This run uses the IHP SG13G2 PDK with a modified .lib file. The gates' delay, capacitance and power values were changed, so the results differ from those of the original IHP SG13G2. The other PDK files (.lef, .gds, wire RC) are unchanged.

### config.mk
export PLATFORM = ihp-sg13g2
export DESIGN_NAME = spr_fifo_ctrl
export DESIGN_NICKNAME = d
export VERILOG_FILES = /design/src/rtl/spr_fifo_ctrl_pkg.sv /design/src/rtl/spr_fifo_ctrl.sv
export SDC_FILE = /design/constraint.sdc
export NUM_CORES = 1
export LEC_CHECK = 0
export BUFFER_PORTS_ARGS = -buffer_cell sg13g2_buf_4
export CAP_MARGIN = 20
export CORE_MARGIN = 20
export CORE_UTILIZATION = 45
export DETAILED_ROUTE_END_ITERATION = 8
export LIB_FILES = /design/modified/sg13g2_stdcell_typ_1p20V_25C.lib
export PLACE_DENSITY = 0.87
export SETUP_SLACK_MARGIN = 0.02
export SYNTH_ARGS = -nofsm -noshare
export SYNTH_HDL_FRONTEND = slang
export SYNTH_SLANG_ARGS = --single-unit
export TNS_END_PERCENT = 30
### constraint.sdc
create_clock -name clk -period 1.7 [get_ports clk]
set_clock_uncertainty 0.1 [all_clocks]
set_input_delay 0.425 -clock clk [delete_from_list [all_inputs] [get_ports clk]]
set_output_delay 0.425 -clock clk [all_outputs]
set_load 0.01 [all_outputs]
### src/rtl/spr_fifo_ctrl_pkg.sv
`default_nettype none
// ============================================================================
// Module : spr_fifo_ctrl_pkg
// Brief  : Shared output-FSM state codes for the single-port-RAM FIFO.
// Rev    : 1.0 - initial release
// ============================================================================
package spr_fifo_ctrl_pkg;

    typedef enum logic [1:0] {
        ST_EMPTY = 2'd0,
        ST_PEND  = 2'd1,
        ST_HOLD  = 2'd2
    } fifo_state_e;

endpackage : spr_fifo_ctrl_pkg
`default_nettype wire

### src/rtl/spr_fifo_ctrl.sv
`default_nettype none
// ============================================================================
// Module : spr_fifo_ctrl
// Brief  : FIFO controller over a single-port synchronous-read RAM; reads win
//          arbitration, output is a registered valid/ready stage.
// Rev    : 1.0 - initial release
// ============================================================================
module spr_fifo_ctrl
    import spr_fifo_ctrl_pkg::*;
#(
    parameter int DATA_W = 8,
    parameter int ADD_W  = 4
) (
    input  logic              clk,
    input  logic              rst,
    input  logic [DATA_W-1:0] in_data,
    input  logic              in_valid,
    output logic              in_ready,
    output logic [DATA_W-1:0] out_data,
    output logic              out_valid,
    input  logic              out_ready,
    output logic [ADD_W:0]    count,
    output logic              full,
    output logic              empty,
    output logic              ram_we,
    output logic [ADD_W-1:0]  ram_add,
    output logic [DATA_W-1:0] ram_din,
    input  logic [DATA_W-1:0] ram_dout
);

    localparam int             DEPTH   = 1 << ADD_W;
    localparam logic [ADD_W:0] C_DEPTH = (ADD_W + 1)'(DEPTH);

    fifo_state_e       state_q,     state_d;
    logic [ADD_W-1:0]  wr_ptr_q,    wr_ptr_d;
    logic [ADD_W-1:0]  rd_ptr_q,    rd_ptr_d;
    logic [ADD_W:0]    count_q,     count_d;
    logic [DATA_W-1:0] out_data_q,  out_data_d;
    logic              out_valid_q, out_valid_d;

    logic w_rd_go;
    logic w_full;
    logic w_wr_en;

    // Read decision depends only on registered state, keeping out_ready off the RAM port.
    assign w_rd_go = (state_q == ST_EMPTY) && (count_q != '0);
    assign w_full  = (count_q == C_DEPTH);
    assign w_wr_en = in_valid && !w_full && !w_rd_go;

    always_comb begin
        state_d     = state_q;
        wr_ptr_d    = wr_ptr_q;
        rd_ptr_d    = rd_ptr_q;
        count_d     = count_q;
        out_data_d  = out_data_q;
        out_valid_d = out_valid_q;

        if (w_wr_en) begin
            wr_ptr_d = wr_ptr_q + ADD_W'(1);
            count_d  = count_q + (ADD_W + 1)'(1);
        end else if (w_rd_go) begin
            rd_ptr_d = rd_ptr_q + ADD_W'(1);
            count_d  = count_q - (ADD_W + 1)'(1);
        end

        case (state_q)
            ST_EMPTY: begin
                if (w_rd_go) begin
                    state_d = ST_PEND;
                end
            end
            ST_PEND: begin
                out_data_d  = ram_dout;
                out_valid_d = 1'b1;
                state_d     = ST_HOLD;
            end
            ST_HOLD: begin
                if (out_valid_q && out_ready) begin
                    out_valid_d = 1'b0;
                    state_d     = ST_EMPTY;
                end
            end
            default: begin
                out_valid_d = 1'b0;
                state_d     = ST_EMPTY;
            end
        endcase
    end

    always_ff @(posedge clk or posedge rst) begin
        if (rst) begin
            state_q     <= ST_EMPTY;
            wr_ptr_q    <= '0;
            rd_ptr_q    <= '0;
            count_q     <= '0;
            out_data_q  <= '0;
            out_valid_q <= 1'b0;
        end else begin
            state_q     <= state_d;
            wr_ptr_q    <= wr_ptr_d;
            rd_ptr_q    <= rd_ptr_d;
            count_q     <= count_d;
            out_data_q  <= out_data_d;
            out_valid_q <= out_valid_d;
        end
    end

    assign in_ready  = !w_full && !w_rd_go;
    assign out_data  = out_data_q;
    assign out_valid = out_valid_q;
    assign count     = count_q;
    assign full      = w_full;
    assign empty     = (count_q == '0);
    assign ram_we    = w_wr_en;
    assign ram_add   = w_wr_en ? wr_ptr_q : rd_ptr_q;
    assign ram_din   = in_data;

endmodule : spr_fifo_ctrl
`default_nettype wire

### ihp-sg13g2_excerpts/config.mk
# Some lines of ihp-sg13g2/config.mk
# The design's config.mk overrides what is set with ?=.
export DONT_USE_CELLS += \
sg13g2_lgcp_1 \
sg13g2_sighold \
sg13g2_slgcp_1 \
sg13g2_dfrbp_2
export MIN_ROUTING_LAYER    ?= Metal2
export MAX_ROUTING_LAYER    ?= Metal5
### ihp-sg13g2_excerpts/tech.lef
# Some lines of ihp-sg13g2/lef/sg13g2_tech.lef
LAYER Metal2
  TYPE ROUTING ;
  DIRECTION VERTICAL ;
  PITCH 0.48 ;
  WIDTH 0.20 ;
END Metal2
LAYER Metal3
  TYPE ROUTING ;
  DIRECTION HORIZONTAL ;
  PITCH 0.42 ;
  WIDTH 0.20 ;
END Metal3
LAYER Metal4
  TYPE ROUTING ;
  DIRECTION VERTICAL ;
  PITCH 0.48 ;
  WIDTH 0.20 ;
END Metal4
LAYER Metal5
  TYPE ROUTING ;
  DIRECTION HORIZONTAL ;
  PITCH 0.42 ;
  WIDTH 0.20 ;
END Metal5
# Some lines of ihp-sg13g2/lef/sg13g2_stdcell.lef
SITE CoreSite
  CLASS CORE ;
  SIZE 0.48 BY 3.78 ;
END CoreSite
### ihp-sg13g2_excerpts/setRC.tcl
# Some lines of ihp-sg13g2/setRC.tcl
# kohm/um and pF/um, for estimates until the routed wires are extracted.
set_layer_rc -layer Metal2 -resistance 2.53519E-03 -capacitance 1.69121E-04
set_layer_rc -layer Metal3 -resistance 1.54329E-03 -capacitance 1.82832E-04
set_layer_rc -layer Metal4 -resistance 6.31424E-04 -capacitance 1.66454E-04
set_layer_rc -layer Metal5 -resistance 6.84051E-04 -capacitance 8.57431E-05
set_wire_rc -signal -resistance 2.07259E-03 -capacitance 1.73072E-04
set_wire_rc -clock -resistance 2.48603E-03 -capacitance 1.44812E-04
### ihp-sg13g2_excerpts/modified/cells.lib
/* Modified .lib (not the original IHP SG13G2 values) */
/* Excerpt of the modified library that the flow read. It holds, for a selection of cell families,
   the type with the most total area after synthesis. Some cells of the worst setup path after
   synthesis are included. Some of that path's arcs have their delay table, with only the index
   points near the path's slews and loads. Of an arc's conditions, only those that set its delay on
   the path are kept. The other tables are samples, cut to their first index points. Everything else
   is left out. */
/* /design/modified/sg13g2_stdcell_typ_1p20V_25C.lib (modified) */
library (sg13g2_stdcell_typ_1p20V_25C) {
  delay_model : table_lookup;
  capacitive_load_unit (1,pf);
  leakage_power_unit : "1pW";
  time_unit : "1ns";
  voltage_unit : "1V";
  nom_voltage : 1.2;
  power_lut_template (POWER_7x7ds1) {
    variable_1 : input_transition_time;
    variable_2 : total_output_net_capacitance;
  }
  lu_table_template (TIMING_DELAY_7x7ds1) {
    variable_1 : input_net_transition;
    variable_2 : total_output_net_capacitance;
  }
  power_lut_template (passive_POWER_7x1ds1) {
    variable_1 : input_transition_time;
  }
  cell (sg13g2_a21oi_1) {
    area : 9.072;
    cell_leakage_power : 120.201;
    pin (Y) {
      direction : "output";
      function : "!((A1*A2)+B1)";
      timing () {
        related_pin : "A1";
        timing_sense : negative_unate;
        timing_type : combinational;
        cell_rise (TIMING_DELAY_7x7ds1) {
          index_1 ("0.0186, 0.0966, 0.174");
          index_2 ("0.001, 0.0234, 0.039");
          values ( \
            "0.0511321, 0.194786, 0.292922", \
            "0.0791861, 0.230167, 0.328765", \
            "0.0945429, 0.259913, 0.359765" \
          );
        }
      }
    }
    pin (A1) {
      direction : "input";
      capacitance : 0.00271253;
    }
    pin (A2) {
      direction : "input";
      capacitance : 0.00274454;
    }
    pin (B1) {
      direction : "input";
      capacitance : 0.00259046;
    }
  }
  cell (sg13g2_and2_1) {
    area : 9.072;
    cell_leakage_power : 97.7031;
    pin (X) {
      direction : "output";
      function : "(A*B)";
      timing () {
        related_pin : "A";
        timing_sense : positive_unate;
        timing_type : combinational;
        cell_rise (TIMING_DELAY_7x7ds1) {
          index_1 ("0.0186, 0.0966, 0.174");
          index_2 ("0.001, 0.0234");
          values ( \
            "0.0815459, 0.166151", \
            "0.121139, 0.206941", \
            "0.147122, 0.23394" \
          );
        }
      }
    }
    pin (A) {
      direction : "input";
      capacitance : 0.00279682;
    }
    pin (B) {
      direction : "input";
      capacitance : 0.00278973;
    }
  }
  cell (sg13g2_buf_8) {
    area : 23.5872;
    cell_leakage_power : 581.86;
    pin (X) {
      direction : "output";
      function : "A";
      timing () {
        related_pin : "A";
        timing_sense : positive_unate;
        timing_type : combinational;
        cell_fall (TIMING_DELAY_7x7ds1) {
          index_1 ("0.0186, 0.0966, 0.174, 0.3294");
          index_2 ("0.001, 0.1872, 0.312");
          values ( \
            "0.0781706, 0.159444, 0.203734", \
            "0.124246, 0.207019, 0.251384", \
            "0.154922, 0.240379, 0.284762", \
            "0.199236, 0.290754, 0.335212" \
          );
        }
      }
    }
    pin (A) {
      direction : "input";
      capacitance : 0.0077092;
    }
  }
  cell (sg13g2_dfrbpq_1) {
    area : 48.9888;
    cell_leakage_power : 372.677;
    pin (Q) {
      direction : "output";
      function : "IQ";
      timing () {
        related_pin : "CLK";
        timing_sense : non_unate;
        timing_type : rising_edge;
        cell_fall (TIMING_DELAY_7x7ds1) {
          index_1 ("0.0186, 0.0966");
          index_2 ("0.001, 0.0234");
          values ( \
            "0.246856, 0.334589", \
            "0.30703, 0.394965" \
          );
        }
      }
    }
    pin (CLK) {
      direction : "input";
      capacitance : 0.00293586;
      internal_power () {
        rise_power (passive_POWER_7x1ds1) {
          index_1 ("0.0186, 0.0966");
          values ( \
            "0.00938978, 0.00906142" \
          );
        }
      }
    }
    pin (D) {
      direction : "input";
      capacitance : 0.0015048;
    }
    pin (RESET_B) {
      direction : "input";
      capacitance : 0.00539186;
    }
    ff (IQ,IQN) {
      clear : "RESET_B'";
      clocked_on : "CLK";
      next_state : "D";
    }
  }
  cell (sg13g2_inv_1) {
    area : 5.4432;
    cell_leakage_power : 45.3623;
    pin (Y) {
      direction : "output";
      function : "!(A)";
      timing () {
        related_pin : "A";
        timing_sense : negative_unate;
        timing_type : combinational;
        cell_rise (TIMING_DELAY_7x7ds1) {
          index_1 ("0.0186, 0.0966");
          index_2 ("0.001, 0.0234");
          values ( \
            "0.0255002, 0.105272", \
            "0.0493934, 0.15795" \
          );
        }
      }
    }
    pin (A) {
      direction : "input";
      capacitance : 0.00338359;
    }
  }
  cell (sg13g2_mux2_1) {
    area : 18.144;
    cell_leakage_power : 290.68;
    pin (X) {
      direction : "output";
      function : "(!S*A0)+(S*A1)";
      internal_power () {
        related_pin : "S";
        rise_power (POWER_7x7ds1) {
          index_1 ("0.0186, 0.0966, 0.174");
          index_2 ("0.001, 0.0234");
          values ( \
            "0.00544606, 0.00567442", \
            "0.00539126, 0.00560804", \
            "0.00537254, 0.00554684" \
          );
        }
      }
    }
    pin (A0) {
      direction : "input";
      capacitance : 0.00347569;
    }
    pin (A1) {
      direction : "input";
      capacitance : 0.00360576;
    }
    pin (S) {
      direction : "input";
      capacitance : 0.00631289;
    }
  }
  cell (sg13g2_mux2_2) {
    area : 19.9584;
    pin (X) {
      direction : "output";
      function : "(!S*A0)+(S*A1)";
      timing () {
        related_pin : "S";
        timing_sense : negative_unate;
        timing_type : combinational;
        when : "(A0 * !A1)";
        cell_fall (TIMING_DELAY_7x7ds1) {
          index_1 ("0.174, 0.3294");
          index_2 ("0.001, 0.0468");
          values ( \
            "0.225355, 0.30794", \
            "0.257529, 0.340068" \
          );
        }
      }
    }
    pin (A0) {
      direction : "input";
      capacitance : 0.0034651;
    }
    pin (A1) {
      direction : "input";
      capacitance : 0.00359409;
    }
    pin (S) {
      direction : "input";
      capacitance : 0.00630273;
    }
  }
  cell (sg13g2_nand2_1) {
    area : 7.2576;
    cell_leakage_power : 108.869;
    pin (Y) {
      direction : "output";
      function : "!(A*B)";
    }
    pin (A) {
      direction : "input";
      capacitance : 0.00288593;
    }
    pin (B) {
      direction : "input";
      capacitance : 0.00297812;
    }
  }
  cell (sg13g2_nand2b_2) {
    area : 14.5152;
    pin (Y) {
      direction : "output";
      function : "!(!A_N*B)";
      timing () {
        related_pin : "A_N";
        timing_sense : positive_unate;
        timing_type : combinational;
        cell_fall (TIMING_DELAY_7x7ds1) {
          index_1 ("0.0186, 0.0966, 0.174");
          index_2 ("0.001, 0.0468, 0.078");
          values ( \
            "0.104425, 0.233409, 0.316168", \
            "0.15176, 0.281022, 0.363888", \
            "0.184188, 0.315042, 0.397937" \
          );
        }
      }
    }
    pin (A_N) {
      direction : "input";
      capacitance : 0.00219968;
    }
    pin (B) {
      direction : "input";
      capacitance : 0.00561566;
    }
  }
  cell (sg13g2_nor2_1) {
    area : 7.2576;
    cell_leakage_power : 58.8757;
    pin (Y) {
      direction : "output";
      function : "!(A+B)";
    }
    pin (A) {
      direction : "input";
      capacitance : 0.00264539;
    }
    pin (B) {
      direction : "input";
      capacitance : 0.00253958;
    }
  }
  cell (sg13g2_nor4_2) {
    area : 21.7728;
    pin (Y) {
      direction : "output";
      function : "!(A+B+C+D)";
      timing () {
        related_pin : "A";
        timing_sense : negative_unate;
        timing_type : combinational;
        cell_rise (TIMING_DELAY_7x7ds1) {
          index_1 ("0.0186, 0.0966, 0.174");
          index_2 ("0.001, 0.0468");
          values ( \
            "0.105644, 0.366808", \
            "0.129827, 0.391514", \
            "0.145648, 0.410071" \
          );
        }
      }
    }
    pin (A) {
      direction : "input";
      capacitance : 0.00501023;
    }
    pin (B) {
      direction : "input";
      capacitance : 0.00497393;
    }
    pin (C) {
      direction : "input";
      capacitance : 0.00493469;
    }
    pin (D) {
      direction : "input";
      capacitance : 0.00481455;
    }
  }
  cell (sg13g2_o21ai_1) {
    area : 9.072;
    cell_leakage_power : 117.775;
    pin (Y) {
      direction : "output";
      function : "!((A1+A2)*B1)";
      timing () {
        related_pin : "B1";
        timing_sense : negative_unate;
        timing_type : combinational;
        when : "(!A1 * A2)";
        cell_rise (TIMING_DELAY_7x7ds1) {
          index_1 ("0.0186, 0.0966");
          index_2 ("0.001, 0.0234");
          values ( \
            "0.0332884, 0.131906", \
            "0.0634898, 0.187015" \
          );
        }
      }
    }
    pin (A1) {
      direction : "input";
      capacitance : 0.003911;
    }
    pin (A2) {
      direction : "input";
      capacitance : 0.0038751;
    }
    pin (B1) {
      direction : "input";
      capacitance : 0.00372317;
    }
  }
  cell (sg13g2_or2_1) {
    area : 9.072;
    cell_leakage_power : 106.852;
    pin (X) {
      direction : "output";
      function : "(A+B)";
      timing () {
        related_pin : "A";
        timing_sense : positive_unate;
        timing_type : combinational;
        cell_rise (TIMING_DELAY_7x7ds1) {
          index_1 ("0.0186, 0.0966");
          index_2 ("0.001, 0.0234");
          values ( \
            "0.074404, 0.16149", \
            "0.12346, 0.211237" \
          );
        }
      }
    }
    pin (A) {
      direction : "input";
      capacitance : 0.00244406;
    }
    pin (B) {
      direction : "input";
      capacitance : 0.00227415;
    }
  }
  cell (sg13g2_xnor2_1) {
    area : 14.5152;
    cell_leakage_power : 257.092;
    pin (Y) {
      direction : "output";
      function : "!(A^B)";
      timing () {
        related_pin : "A";
        timing_sense : non_unate;
        timing_type : combinational;
        cell_rise (TIMING_DELAY_7x7ds1) {
          index_1 ("0.0186, 0.0966, 0.174");
          index_2 ("0.001, 0.0234");
          values ( \
            "0.0527642, 0.180823", \
            "0.0794797, 0.212026", \
            "0.0960758, 0.238976" \
          );
        }
      }
      internal_power () {
        related_pin : "B";
        rise_power (POWER_7x7ds1) {
          index_1 ("0.0186, 0.0966, 0.174");
          index_2 ("0.001, 0.0234, 0.039");
          values ( \
            "0.00540917, 0.00538669, 0.00526397", \
            "0.00517988, 0.00528708, 0.00526103", \
            "0.00518367, 0.00529656, 0.00525917" \
          );
        }
      }
    }
    pin (A) {
      direction : "input";
      capacitance : 0.0062964;
    }
    pin (B) {
      direction : "input";
      capacitance : 0.00569891;
    }
  }
}
The following results are with the modified .lib, not the original.
[Word level (Yosys, flattened, before mapping)]
Cells that the tools add are included.
Word-level totals
  register bits after elaboration: 24
  bits of input ports: 20
  output and inout port bits: 30
  word-level logic and storage cells: 39
Cells by class
  add/subtract/negate cells: 4
  equality and inequality tests: 5
  muxes and demuxes: 8
  bitwise gates (word level): 2
  reduce and logical (&&, ||, !) cells: 14
Operators by type and width (count)
  2-to-1 mux 5 bit: 2
  adder 4 x 1 -> 4 bit (second input constant): 2
  case mux 2 bit (3 select lines): 1
  AND reduction 2 bit: 3
  adder 5 x 1 -> 5 bit (second input constant): 1
  == test 5 bit (second input constant): 1
  logical AND 1 bit: 5
  zero test 5 bit: 1
  nonzero test 5 bit: 1
  subtractor 5 x 1 -> 5 bit (second input constant): 1
  2-to-1 mux 2 bit: 2
  2-to-1 mux 4 bit: 1
  != test 2 bit (second input constant): 2
  case mux 1 bit (3 select lines): 1
  == test 2 x 1 -> 1 bit (second input constant): 1
  == test 2 bit (second input constant): 1
  zero test 1 bit: 2
  zero test 2 bit: 1
  inverter 1 bit: 2
  nonzero test 2 bit: 1
  2-to-1 mux 1 bit: 1

[Longest topological paths before layout]
  word-level depth: 6
  depth in mapped cells: 6
  depth with buffers taken out: 4

[Worst setup path before layout]
Ideal clock, no wire load.
  path kind: register -> output
  start point: register count_q[0], in the netlist count[0]
  end point: output port ram_add[0]
  arrival time: 1.249 ns
  slack: -0.074 ns
  cell stages (with the launch flop): 7
  path buffers: 2
  cell sequence: dfrbpq_1 -> buf_8 -> nor4_2 -> mux2_2 -> buf_8 -> nand2b_2 -> o21ai_1
Between the ends
  word-level cells in the longest chain between the ends: 5
  elaborated cells between the ends (all ways): 8
RTL lines
  start, declared: line spr_fifo_ctrl.sv:37  | logic [ADD_W:0] count_q, count_d;
  start signal, assigned: line spr_fifo_ctrl.sv:102  | count_q <= count_d;
  == test 5 bit or nonzero test 5 bit (tied branches): line spr_fifo_ctrl.sv:47, spr_fifo_ctrl.sv:46
  zero test 1 bit or logical AND 1 bit (tied branches): line spr_fifo_ctrl.sv:48, spr_fifo_ctrl.sv:46
  logical AND 1 bit or zero test 1 bit (tied branches): line spr_fifo_ctrl.sv:48  | assign w_wr_en = in_valid && !w_full && !w_rd_go;
  logical AND 1 bit *: line spr_fifo_ctrl.sv:48
  2-to-1 mux 4 bit *: line spr_fifo_ctrl.sv:115  | assign ram_add = w_wr_en ? wr_ptr_q : rd_ptr_q;
  end, declared: line spr_fifo_ctrl.sv:26  | output logic [ADD_W-1:0] ram_add,
Mark *: on every way between the ends. The rest lies on a longest branch, timed or not.

[Final worst setup path]
Ends and elaborated chain as after synthesis.

[Cells and area after synthesis, for the excerpt's cell types]
Cells by type
  dfrbpq_1: count 24, total area 1175.7 µm²
  mux2_1: count 8, total area 145.2 µm²
  xnor2_1: count 9, total area 130.6 µm²
  mux2_2: count 4, total area 79.8 µm²
  buf_8: count 3, total area 70.8 µm²
  nor2_1: count 7, total area 50.8 µm²
  a21oi_1: count 5, total area 45.4 µm²
  o21ai_1: count 5, total area 45.4 µm²
  inv_1: count 6, total area 32.7 µm²
  nand2_1: count 4, total area 29.0 µm²
  and2_1: count 3, total area 27.2 µm²
  or2_1: count 3, total area 27.2 µm²
  nor4_2: count 1, total area 21.8 µm²
  nand2b_2: count 1, total area 14.5 µm²
  types not in the excerpt (13): count 31, total area 321.1 µm²
  all cells: count 114, total area 2217.2 µm²

[Worst setup path after synthesis, arc by arc]
Ideal clock, no wire load.
Launch
  path kind: register -> output
  clock arrival at the launching flip-flop: 0.0000 ns
Arcs
  dfrbpq_1: arc CLK->Q, transitions rise->fall, input slew 0.0000 ns, fanout 2, output load 0.0176 pF, cell delay 0.2974 ns
  buf_8: arc A->X, transitions fall->fall, input slew 0.0992 ns, fanout 8, output load 0.0244 pF, cell delay 0.1357 ns
  nor4_2: arc A->Y, transitions fall->rise, input slew 0.0340 ns, fanout 6, output load 0.0200 pF, cell delay 0.2185 ns
  mux2_2: arc S->X, transitions rise->fall, input slew 0.2253 ns, fanout 1, output load 0.0076 pF, cell delay 0.2478 ns
  buf_8: arc A->X, transitions fall->fall, input slew 0.0476 ns, fanout 8, output load 0.0348 pF, cell delay 0.1101 ns
  nand2b_2: arc A_N->Y, transitions fall->fall, input slew 0.0365 ns, fanout 2, output load 0.0093 pF, cell delay 0.1386 ns
  o21ai_1: arc B1->Y, transitions fall->rise, input slew 0.0734 ns, fanout 1, output load 0.0100 pF, cell delay 0.1012 ns
End of the path
  arrival time: 1.2494 ns
  required time: 1.1750 ns
  slack: -0.0744 ns

The following results are with the modified .lib, not the original.
==> metrics.md <==
| Metric | Value |
|---|---|
| Status | finished with violations |
| Failing checks | negative setup slack |
| VDD IR max | 2600 uV |
| Total grt overflow | 0 |
| Filler instances | 222 |
| WP data arrival | 1.38 ns |
| Top cells by count, synth | dfrbpq_1, buf_1, xnor2_1 |
| Max Cap Viol | 0 |
| Post-route minimum period | 1.91 ns |
| Register area | 1180 sq um |
| Critical path required time | 1.17 ns |
| Period utilization | 112% |
| WHS | 0.312 ns |
| Detailed-route wire length per cell | 25.9 microns |
| WL Metal4 | 131 microns |
| Number of CTS-inserted buffers | 5 |
| Crit path buf inv count | 1 |
| Hold_buf cts | 0 |
| Critical path's largest stage delay | 0.32 ns |
| CTS tree | built |
| Crit end category | primary output |
| Initial antenna violation count | 0 |
| Synth area leader | dfrbpq_1 |
| CP delay by family, top | simple AND/OR/NAND/NOR gates |
| Max-fanout violation count | 0 |
| Worst setup SP type | flip-flop |
| Number of global-route vias before repair | 972 |
| Final number of setup-violating endpoints | 8 |
| Drt drc | 0 |
| Multi-input combinational cell area | 865 sq um |
| Root buffer cell | buf_4 |
| Main synth FF type | dfrbpq_1 |
| Post-synth top area share | 53.0% |
| Core Region | 4470 sq um |
| LEAKAGE | 96.7 nW |
| I/O pin cnt | 50 |
| HPWL after DPL | 3370 microns |
| First-pass GRT wire length | 6500 microns |
| Post-synthesis cell count | 114 |
| Clock Tree Buf Depth | 2 |
| Layout area overhead | 29.5% |
| Layout Nets | 181 |
| DP Area | 2690 sq um |
| Fmax | 524 MHz |
| DR vias/cell | 5.87 |
| Initial Utilization | 49.6% |
| Hold Crit Class | in2reg |
| # clock sinks | 24 |
| Final WL | 4170 microns |
| Top post-synthesis cells by area | dfrbpq_1, mux2_1, xnor2_1, mux2_2, buf_8 |
| Well Taps | 0 |
| Distinct cell type count after synthesis | 27 |
| Row count | 17 |
| Drt first pass iters | 4 |
| Seq/Total Area, Yosys | 53.0% |
| Slew Viols, Final | 0 |
| Initial drt markers | 62 |
| Worst setup margin | -0.209 ns |
| Dpl ws | -0.0145 ns |
| Number of port buffers | 33 |
| RSZ-0062 raised after global routing | yes |
| Clock slew at reported path FFs | 0.06 ns |
| Count of final hold-check violations | 0 |
| Normalized max-slew margin | 91.0% |
| Largest net degree at the start of global routing | 9 |
| Vias | 945 |
| Power after layout | 1.46 mW |
| H-tree levels | 2 |
| R2R depth | 5 |
| Avg Cell Area, Syn | 19.4 sq um |
| CP Max Fanout | 4 |
| Setup TNS | -0.987 ns |
| Post-DRT Antenna Nets | 0 |
| Crit path cell chain | nor4_2, mux2_2, nand2b_2, o21ai_1, buf_4 |
| Die ar. | 12100 sq um |
| Post-Syn Nets | 134 |
| Total of warnings raised by yosys | 1 |
| Gpl congestion | 0.518 |
| Fin area | 2870 sq um |
| Ratio of cells with drive above 1 in the final layout | 34.2% |
| CP max stage cell | dfrbpq_2 |
| GRT Util Overall | 4.87% |
| Hold Path Depth | 2 |
| Crit path depth | 5 |
| Most frequent cell after synthesis | dfrbpq_1 |
| Mapped cell area | 2220 sq um |
| N_diodes | 0 |
| #FFs+latches synth | 24 |
| Slew @ Worst Pin | 0.227 ns |
| Metal2 WL | 2380 microns |
| Critical path type | reg2out |
| Die width | 110 microns |
| DR WL Metal3 | 1660 microns |
| Pwr/cell area | 509 nW/um^2 |
| Chip height | 110 microns |
| Clock latency at the later pin of the worst-skew pair | 0.24 ns |
## layout make-up
type | count | area share (%)
clock buffers | 7 | 3.03
multi-input cells | 71 | 30.2
inverters | 6 | 1.14
repair buffers | 53 | 24.6
flip-flops and latches | 24 | 41.1
## layout by cell type (no fill, tap or decap), drive strengths merged
cell type	count
a21o	2
a21oi	6
a221oi	3
and2	3
buf	60
dfrbpq	24
inv	6
mux2	12
nand2	4
nand2b	4
nand3	3
nand3b	1
nand4	1
nor2	7
nor2b	1
nor3	3
nor4	1
o21ai	5
or2	3
or3	1
xnor2	9
xor2	2
## per-stage QoR
step | utilization, % | instances
floorplan | - | 114
global placement | 60.2 | 151
detailed placement | 60.2 | 151
CTS | 63.4 | 160
global route | 64.2 | 161
finish | 64.2 | 161
## repair_timing
action,in CTS,in global routing
setup endpoints to repair,8,8
resized for setup,6,2
pin swaps,2,1
setup buffers,2,1
## routing by layer
metal   GRT usage [%]  part of all wire [%]  vias to the layer above
Metal1              -                     -                      491
Metal2           13.4                    57                      424
Metal3           6.59                    40                       30
Metal4          0.511                   3.1                        0
Metal5              0                     0                        -
## power breakdown
group / switching, mW / internal, mW / total [mW]
registers: 0.0519 / 0.763 / 0.814
clock network: 0.116 / 0.108 / 0.224
logic: 0.204 / 0.220 / 0.424
total: 0.372 / 1.09 / 1.46
## cell families after synthesis
| kind of cell | Yosys count | synth area share [%] |
|---|---|---|
| and+or+nand+nor | 32 | 13.5 |
| DFF | 24 | 53.0 |
| buffers and inverters | 19 | 8.27 |
| AOI/OAI and AO/OA | 16 | 7.86 |
| muxes | 12 | 10.1 |
| xor gates and xnor gates | 11 | 7.20 |
## state kept, by name, indices dropped and copies added, names as in the netlist
name and count:
wr_ptr_q 4, out_data 8, out_valid 1, state_q 2, count 5, rd_ptr_q 4
## final timing paths
kind / from / to / slack [ns]
hold / removal: ram_dout[3] / out_data[3] / 0.31
setup / recovery: count[0] / ram_add[0] / -0.21
max in group asynchronous: rst / state_q[0] / 0.63
min in group asynchronous: rst / out_data[5] / 0.59
setup reg to reg: state_q[1] / count[2] / 0.15
hold reg to reg: wr_ptr_q[3] / wr_ptr_q[3] / 0.36
Note: power is estimated with default switching activity, not from simulation.
